==> src/rtl/mips_pkg.sv <==
// Shared MIPS definitions for the instruction encoder/loader and its benches.
// Contents: opcode and funct constants, the 2-bit instruction kind, the loader
// FSM state type and a helper that says whether an R-type funct is supported.
package mips_pkg;

  localparam logic [5:0] OP_RTYPE = 6'b000000;
  localparam logic [5:0] OP_LW    = 6'b100011;
  localparam logic [5:0] OP_SW    = 6'b101011;
  localparam logic [5:0] OP_BEQ   = 6'b000100;

  localparam logic [5:0] FUNCT_ADD = 6'b100000;
  localparam logic [5:0] FUNCT_SUB = 6'b100010;
  localparam logic [5:0] FUNCT_AND = 6'b100100;
  localparam logic [5:0] FUNCT_OR  = 6'b100101;
  localparam logic [5:0] FUNCT_SLT = 6'b101010;

  typedef enum logic [1:0] {
    KindR   = 2'd0,
    KindLw  = 2'd1,
    KindSw  = 2'd2,
    KindBeq = 2'd3
  } instr_kind_e;

  typedef enum logic [1:0] {
    StIdle = 2'd0,
    StLoad = 2'd1,
    StDone = 2'd2
  } load_state_e;

  // R-type functs the single-cycle datapath actually implements.
  function automatic logic funct_legal(input logic [5:0] funct);
    return funct inside {FUNCT_ADD, FUNCT_SUB, FUNCT_AND, FUNCT_OR, FUNCT_SLT};
  endfunction

endpackage

==> src/rtl/instr_pack.sv <==
// Combinational field-to-word packer for the four MIPS kinds the processor decodes.
// Ports:
//   kind_i  - instruction kind (R, LW, SW, BEQ)
//   rs_i, rt_i, rd_i - register fields (rd_i only used by R-type)
//   funct_i - R-type function code (ignored for I-types)
//   imm_i   - immediate / branch offset (ignored for R-type)
//   word_o  - packed 32-bit machine word
module instr_pack
  import mips_pkg::*;
(
  input  instr_kind_e kind_i,
  input  logic [4:0]  rs_i,
  input  logic [4:0]  rt_i,
  input  logic [4:0]  rd_i,
  input  logic [5:0]  funct_i,
  input  logic [15:0] imm_i,
  output logic [31:0] word_o
);

  always_comb begin
    word_o = '0;
    unique case (kind_i)
      KindR:   word_o = {OP_RTYPE, rs_i, rt_i, rd_i, 5'b00000, funct_i};
      KindLw:  word_o = {OP_LW, rs_i, rt_i, imm_i};
      KindSw:  word_o = {OP_SW, rs_i, rt_i, imm_i};
      KindBeq: word_o = {OP_BEQ, rs_i, rt_i, imm_i};
      default: word_o = '0;
    endcase
  end

endmodule

==> src/rtl/instr_encoder_loader.sv <==
// Streams field-level instruction descriptions into MIPS machine words and writes
// them to consecutive instruction memory words starting at address 0.
// Optional feature macro: ENC_CHECK_EN - reject R-type words whose funct is not
// one of add/sub/and/or/slt (consumed, not written, err pulses).
// Ports:
//   clk, rst_n        - clock, asynchronous active-low reset
//   start, finish     - session start / early end pulses
//   in_valid/in_ready - field handshake; in_kind/in_rs/in_rt/in_rd/in_funct/in_imm fields
//   imem_we/imem_addr/imem_wdata - registered instruction memory write port
//   count             - words written this session
//   done              - session finished
//   err               - one-cycle pulse per rejected word (0 without ENC_CHECK_EN)
module instr_encoder_loader
  import mips_pkg::*;
#(
  parameter int unsigned AW = 6
) (
  input  logic          clk,
  input  logic          rst_n,
  input  logic          start,
  input  logic          finish,
  input  logic          in_valid,
  output logic          in_ready,
  input  logic [1:0]    in_kind,
  input  logic [4:0]    in_rs,
  input  logic [4:0]    in_rt,
  input  logic [4:0]    in_rd,
  input  logic [5:0]    in_funct,
  input  logic [15:0]   in_imm,
  output logic          imem_we,
  output logic [AW-1:0] imem_addr,
  output logic [31:0]   imem_wdata,
  output logic [AW:0]   count,
  output logic          done,
  output logic          err
);

  localparam logic [AW-1:0] LastAddr = '1;

  load_state_e   state_q;
  logic          we_q;
  logic [AW-1:0] addr_q;
  logic [31:0]   wdata_q;
  logic [AW:0]   count_q;
  logic          done_q;
  // finish arrived together with an acceptance: end once that word is written
  logic          fin_pend_q;

  logic          accept;
  logic          last_write;
  logic          word_ok;
  logic [31:0]   word;

  instr_pack u_pack (
    .kind_i  (instr_kind_e'(in_kind)),
    .rs_i    (in_rs),
    .rt_i    (in_rt),
    .rd_i    (in_rd),
    .funct_i (in_funct),
    .imm_i   (in_imm),
    .word_o  (word)
  );

`ifdef ENC_CHECK_EN
  logic err_q;

  always_comb begin
    word_ok = (instr_kind_e'(in_kind) != KindR) || funct_legal(in_funct);
  end

  assign err = err_q;
`else
  always_comb begin
    word_ok = 1'b1;
  end

  assign err = 1'b0;
`endif

  // The write to the top word fills memory, so no further word may be taken.
  always_comb begin
    last_write = we_q && (addr_q == LastAddr);
    in_ready   = (state_q == StLoad) && !last_write && !fin_pend_q;
    accept     = in_valid && in_ready;
  end

  always_ff @(posedge clk or negedge rst_n) begin
    if (!rst_n) begin
      state_q    <= StIdle;
      we_q       <= 1'b0;
      addr_q     <= '0;
      wdata_q    <= '0;
      count_q    <= '0;
      done_q     <= 1'b0;
      fin_pend_q <= 1'b0;
`ifdef ENC_CHECK_EN
      err_q      <= 1'b0;
`endif
    end else begin
      we_q <= 1'b0;
`ifdef ENC_CHECK_EN
      err_q <= 1'b0;
`endif
      case (state_q)
        StIdle: begin
          addr_q     <= '0;
          count_q    <= '0;
          done_q     <= 1'b0;
          fin_pend_q <= 1'b0;
          if (start) begin
            state_q <= StLoad;
          end
        end

        StLoad: begin
          // Address and count advance on the edge that ends the write cycle;
          // the address saturates at the top word instead of wrapping.
          if (we_q) begin
            count_q <= count_q + (AW+1)'(1);
            if (!last_write) begin
              addr_q <= addr_q + AW'(1);
            end
          end
          if (accept) begin
            wdata_q <= word;
            we_q    <= word_ok;
`ifdef ENC_CHECK_EN
            err_q   <= !word_ok;
`endif
          end
          if (last_write || ((finish || fin_pend_q) && !accept)) begin
            state_q    <= StDone;
            done_q     <= 1'b1;
            fin_pend_q <= 1'b0;
          end else if (finish) begin
            fin_pend_q <= 1'b1;
          end
        end

        StDone: begin
          if (start) begin
            state_q <= StLoad;
            addr_q  <= '0;
            count_q <= '0;
            done_q  <= 1'b0;
          end
        end

        default: begin
          state_q <= StIdle;
        end
      endcase
    end
  end

  assign imem_we    = we_q;
  assign imem_addr  = addr_q;
  assign imem_wdata = wdata_q;
  assign count      = count_q;
  assign done       = done_q;

endmodule

==> config.mk <==
export PLATFORM = asap7
export DESIGN_NAME = instr_encoder_loader
export DESIGN_NICKNAME = d
export VERILOG_FILES = /design/src/rtl/mips_pkg.sv /design/src/rtl/instr_pack.sv /design/src/rtl/instr_encoder_loader.sv
export SDC_FILE = /design/constraint.sdc
export NUM_CORES = 1
export LEC_CHECK = 0
export ABC_AREA = 0
export BUFFER_PORTS_ARGS = -buffer_cell BUFx2_ASAP7_75t_R
export CAP_MARGIN = 30
export CORE_MARGIN = 1
export CORE_UTILIZATION = 55
export CORNER = BC
export DETAILED_ROUTE_END_ITERATION = 12
export PLACE_DENSITY = 0.81
export SYNTH_ARGS = -nofsm -noshare
export SYNTH_HDL_FRONTEND = slang
export SYNTH_HIERARCHICAL = 1
export SYNTH_MINIMUM_KEEP_SIZE = 0
export SYNTH_SLANG_ARGS = --single-unit
==> constraint.sdc <==
# times in ps, capacitances in fF
create_clock -name clk -period 350 [get_ports clk]
set_input_delay 17.5 -clock clk [delete_from_list [all_inputs] [get_ports clk]]
set_output_delay 17.5 -clock clk [all_outputs]
set_load 1 [all_outputs]
==> metrics.log <==
[metrics] outcome: finished, violations left
[metrics] failing checks: hold timing
[metrics] all-layer global routing usage: 0.0876
[metrics] number of levels the H-tree was split into: 2
[metrics] Horiz. Die Dim: 10.6 um
[metrics] RSZ-0062 raised after global routing: no
[metrics] clock latency of the later-clocked register in the worst-skew pair: 40 ps
[metrics] Crit Path Max Fanout: 38
[metrics] count of mapped cells out of synthesis: 299
[metrics] largest cells by area after synthesis: DFFASRHQNx1_ASAP7_75t_R (46%), AO21x2_ASAP7_75t_R (9.2%), AND3x1_ASAP7_75t_R (8.3%), INVx1_ASAP7_75t_R (5.7%), OA21x2_ASAP7_75t_R (5.0%)
[metrics] slowest stage cell on the critical path: NAND2x2_ASAP7_75t_R
[metrics] minimum setup slack in the final design: 64.8 ps
[metrics] total number of nets in the final design: 469
[metrics] # Max-Cap Violations: 0
[metrics] post-synthesis instance area: 40.9 um2
[metrics] largest area contributor in the synthesized netlist: DFFASRHQNx1_ASAP7_75t_R
[metrics] number of buffers inserted by port buffering: 91
[metrics] die boundary height: 10.6 um
[metrics] Setup Crit Path Kind: reg2reg
[metrics] Antenna diodes: 0
[metrics] post-synthesis sequential element count: 50
[metrics] post-synthesis async set-or-reset flop share: 1.00
[metrics] Setup WS pre-CTS: 83.1 ps
[metrics] total setup violations reported at the end of the flow: 0
[metrics] 1st-pass router iterations: 3
[metrics] library cells used by synthesis: 34
[metrics] Layout area overhead: 21.3%
[metrics] Worst-path clk slew: 30 ps
[metrics] list of cells traversed by the critical path: OR3x1 -> OA21x2 -> NAND2x2 -> AO21x2
[metrics] cell leakage power: 22.0 nW
[metrics] post-layout minimum cycle time: 285 ps
[metrics] detail-routed net length per standard cell: 1.63 um
[metrics] initial core utilization: 0.569
[metrics] reg2reg setup slack: 65 ps
[metrics] pin count of the biggest net entering global routing: 51
[metrics] routed vias/inst: 6.41
[metrics] YS warnings: 33
[metrics] sequential cell area fraction in the yosys report: 0.463
[metrics] overall overflow remaining after global route: 0
[metrics] startpoint of the most critical register-to-register path: imem_addr[1]
[metrics] slew of the pin with the lowest slew margin: 179 ps
[metrics] final worst path period share: 0.815
[metrics] share of post-route cells with drive strength above 1: 0.434
[metrics] remaining antenna violation count: 0
[metrics] Iteration-0 DRC Markers: 94
[metrics] startpoint types: flop
[metrics] worst hold path type: in2async
[metrics] Slew HR: 0.442
[metrics] Crit Reg-Reg Endpoint: imem_wdata[12]
[metrics] number of buffers created by CTS: 5
[metrics] count of unresolved DRC violations after routing: 0
[metrics] final setup skew: 4.02 ps
[metrics] # IOs: 93
[metrics] CTS tree: done
[metrics] DIE AREA: 113 um2
[metrics] Final Max Slew Viols: 0
[metrics] Worst path max stage delay: 65 ps
[metrics] Final Hold Violating Endpoints: 4
[metrics] Core Area: 71.9 um2
[metrics] number of global-route vias before repair: 3039
[metrics] weighted congestion at the end of routability-driven global placement: 0.551
[metrics] mean instance size in the synthesized netlist: 0.137 um2
[metrics] buffer type at the clock tree root: BUFx2_ASAP7_75t_R
[metrics] aggregate routed wire length: 790 um
[metrics] total buffers and inverters traversed by the critical path: 0
[metrics] arrival time of the worst setup path: 313 ps
[metrics] category of the worst setup path capture point: flop
[metrics] Worst IR Drop VDD: 3430 uV
[metrics] maximum achievable frequency: 3510 MHz
[metrics] Sinks on Clock Net: 50
[metrics] predominant post-synthesis flop cell: DFFASRHQNx1_ASAP7_75t_R
[metrics] WHS: -3.16 ps
[metrics] row cnt: 31
[metrics] cell depth of the worst setup path: 4
[metrics] kind of cell adding the most delay to the critical path: simple AND/OR/NAND/NOR gates
[metrics] maximum count of clock buffers along a single path: 2
[metrics] count of vias placed by the detailed router: 3117
[metrics] ratio of total power to cell area: 17000 nW/um2
[metrics] number of cells traversed by the worst register-to-register path: 4
[metrics] required time of the critical path: 377 ps
[metrics] global-route wire length before repair: 1300 um
[metrics] sum of negative setup slack: 0 ps
[metrics] top cell types by occurrence after synthesis: INVx1_ASAP7_75t_R (53), DFFASRHQNx1_ASAP7_75t_R (50), AND3x1_ASAP7_75t_R (39)
[metrics] post-synth top area share: 0.463
[metrics] cell with the most instances after synthesis: INVx1_ASAP7_75t_R
[metrics] DP HPWL: 588 um
[stage by stage]
step	utilization	power (mW)	area [um2]	std cells
3_3_place_gp	0.671	0.748	48.2	468
6_report	0.691	0.843	49.7	486
5_1_grt	0.691	0.872	49.7	486
4_1_cts	0.690	0.846	49.6	485
3_5_place_dp	0.671	0.753	48.2	468
2_1_floorplan	-	0.662	43.1	348
[logic make-up after synthesis]
logic type,share of synthesized area
AO/OA/AOI/OAI,0.227
flip-flops,0.463
AND/OR/NAND/NOR,0.159
buffers and inverters,0.140
XOR/XNOR,0.00784
other,0.00321
[where the power goes]
part	switching, mW	leakage (nW)	internal (mW)
combinational	0.201	16.2	0.211
sequential	0.0466	5.44	0.290
clock	0.0621	0.370	0.0324
[what timing repair did]
| action | in CTS | in global routing |
|---|---|---|
| hold buffers | 11 | 1 |
| setup buffers | 0 | 0 |
| hold endpoints to repair | 12 | 1 |
| resized for setup | 0 | 0 |
[final cells by class]
class                   count  area (um2)
fillers                   414        22.2
flip-flops and latches     50        19.0
multi-input cells         158        16.1
repair buffers            104        7.60
inverters                  54        2.39
tie cells                  52        2.27
well taps                  62        1.81
clock buffers               6       0.539
[cells in the final DEF, fill, tap and decap left out, types with 2 or more instances in the layout]
cell                       n
AO21x1_ASAP7_75t_R        12
AO31x2_ASAP7_75t_R         2
AO32x1_ASAP7_75t_R         2
BUFx2_ASAP7_75t_R        108
AND3x1_ASAP7_75t_R        39
OAI21x1_ASAP7_75t_R        6
OA21x2_ASAP7_75t_R        20
NAND2x1_ASAP7_75t_R        3
OA211x2_ASAP7_75t_R        4
AND2x2_ASAP7_75t_R         4
TIEHIx1_ASAP7_75t_R       50
OR3x1_ASAP7_75t_R          3
DFFASRHQNx1_ASAP7_75t_R   50
AO21x2_ASAP7_75t_R        37
INVx1_ASAP7_75t_R         53
NOR2x1_ASAP7_75t_R         4
AO22x1_ASAP7_75t_R         2
OR4x1_ASAP7_75t_R          5
TIELOx1_ASAP7_75t_R        2
OR5x1_ASAP7_75t_R          4
[worst max-delay path by stage]
stage	start	endpoint	slack (ps)
2_1_floorplan	imem_addr[1]	imem_wdata[17]	164
3_3_place_gp	imem_addr[1]	imem_wdata[4]	85
3_5_place_dp	imem_addr[1]	imem_wdata[17]	83
4_1_cts	imem_addr[1]	imem_wdata[1]	77
5_1_grt	imem_addr[1]	imem_wdata[12]	62
6_report	imem_addr[1]	imem_wdata[12]	65
[registers in the layout, summed over array words and instances, names as in the netlist]
signal,count
state_q,2
imem_addr,6
count,7
imem_we,1
imem_wdata,32
done,1
fin_pend_q,1
[routing by layer]
layer	vias to the layer above	track usage	wire length (um)
M1	1175	-	-
M2	1656	0.173	257
M3	225	0.182	392
M4	61	0.0366	92
M5	0	0.0370	48
M6	0	0	0
M7	-	0	0
No activity file was read; power rests on OpenSTA's default activity.
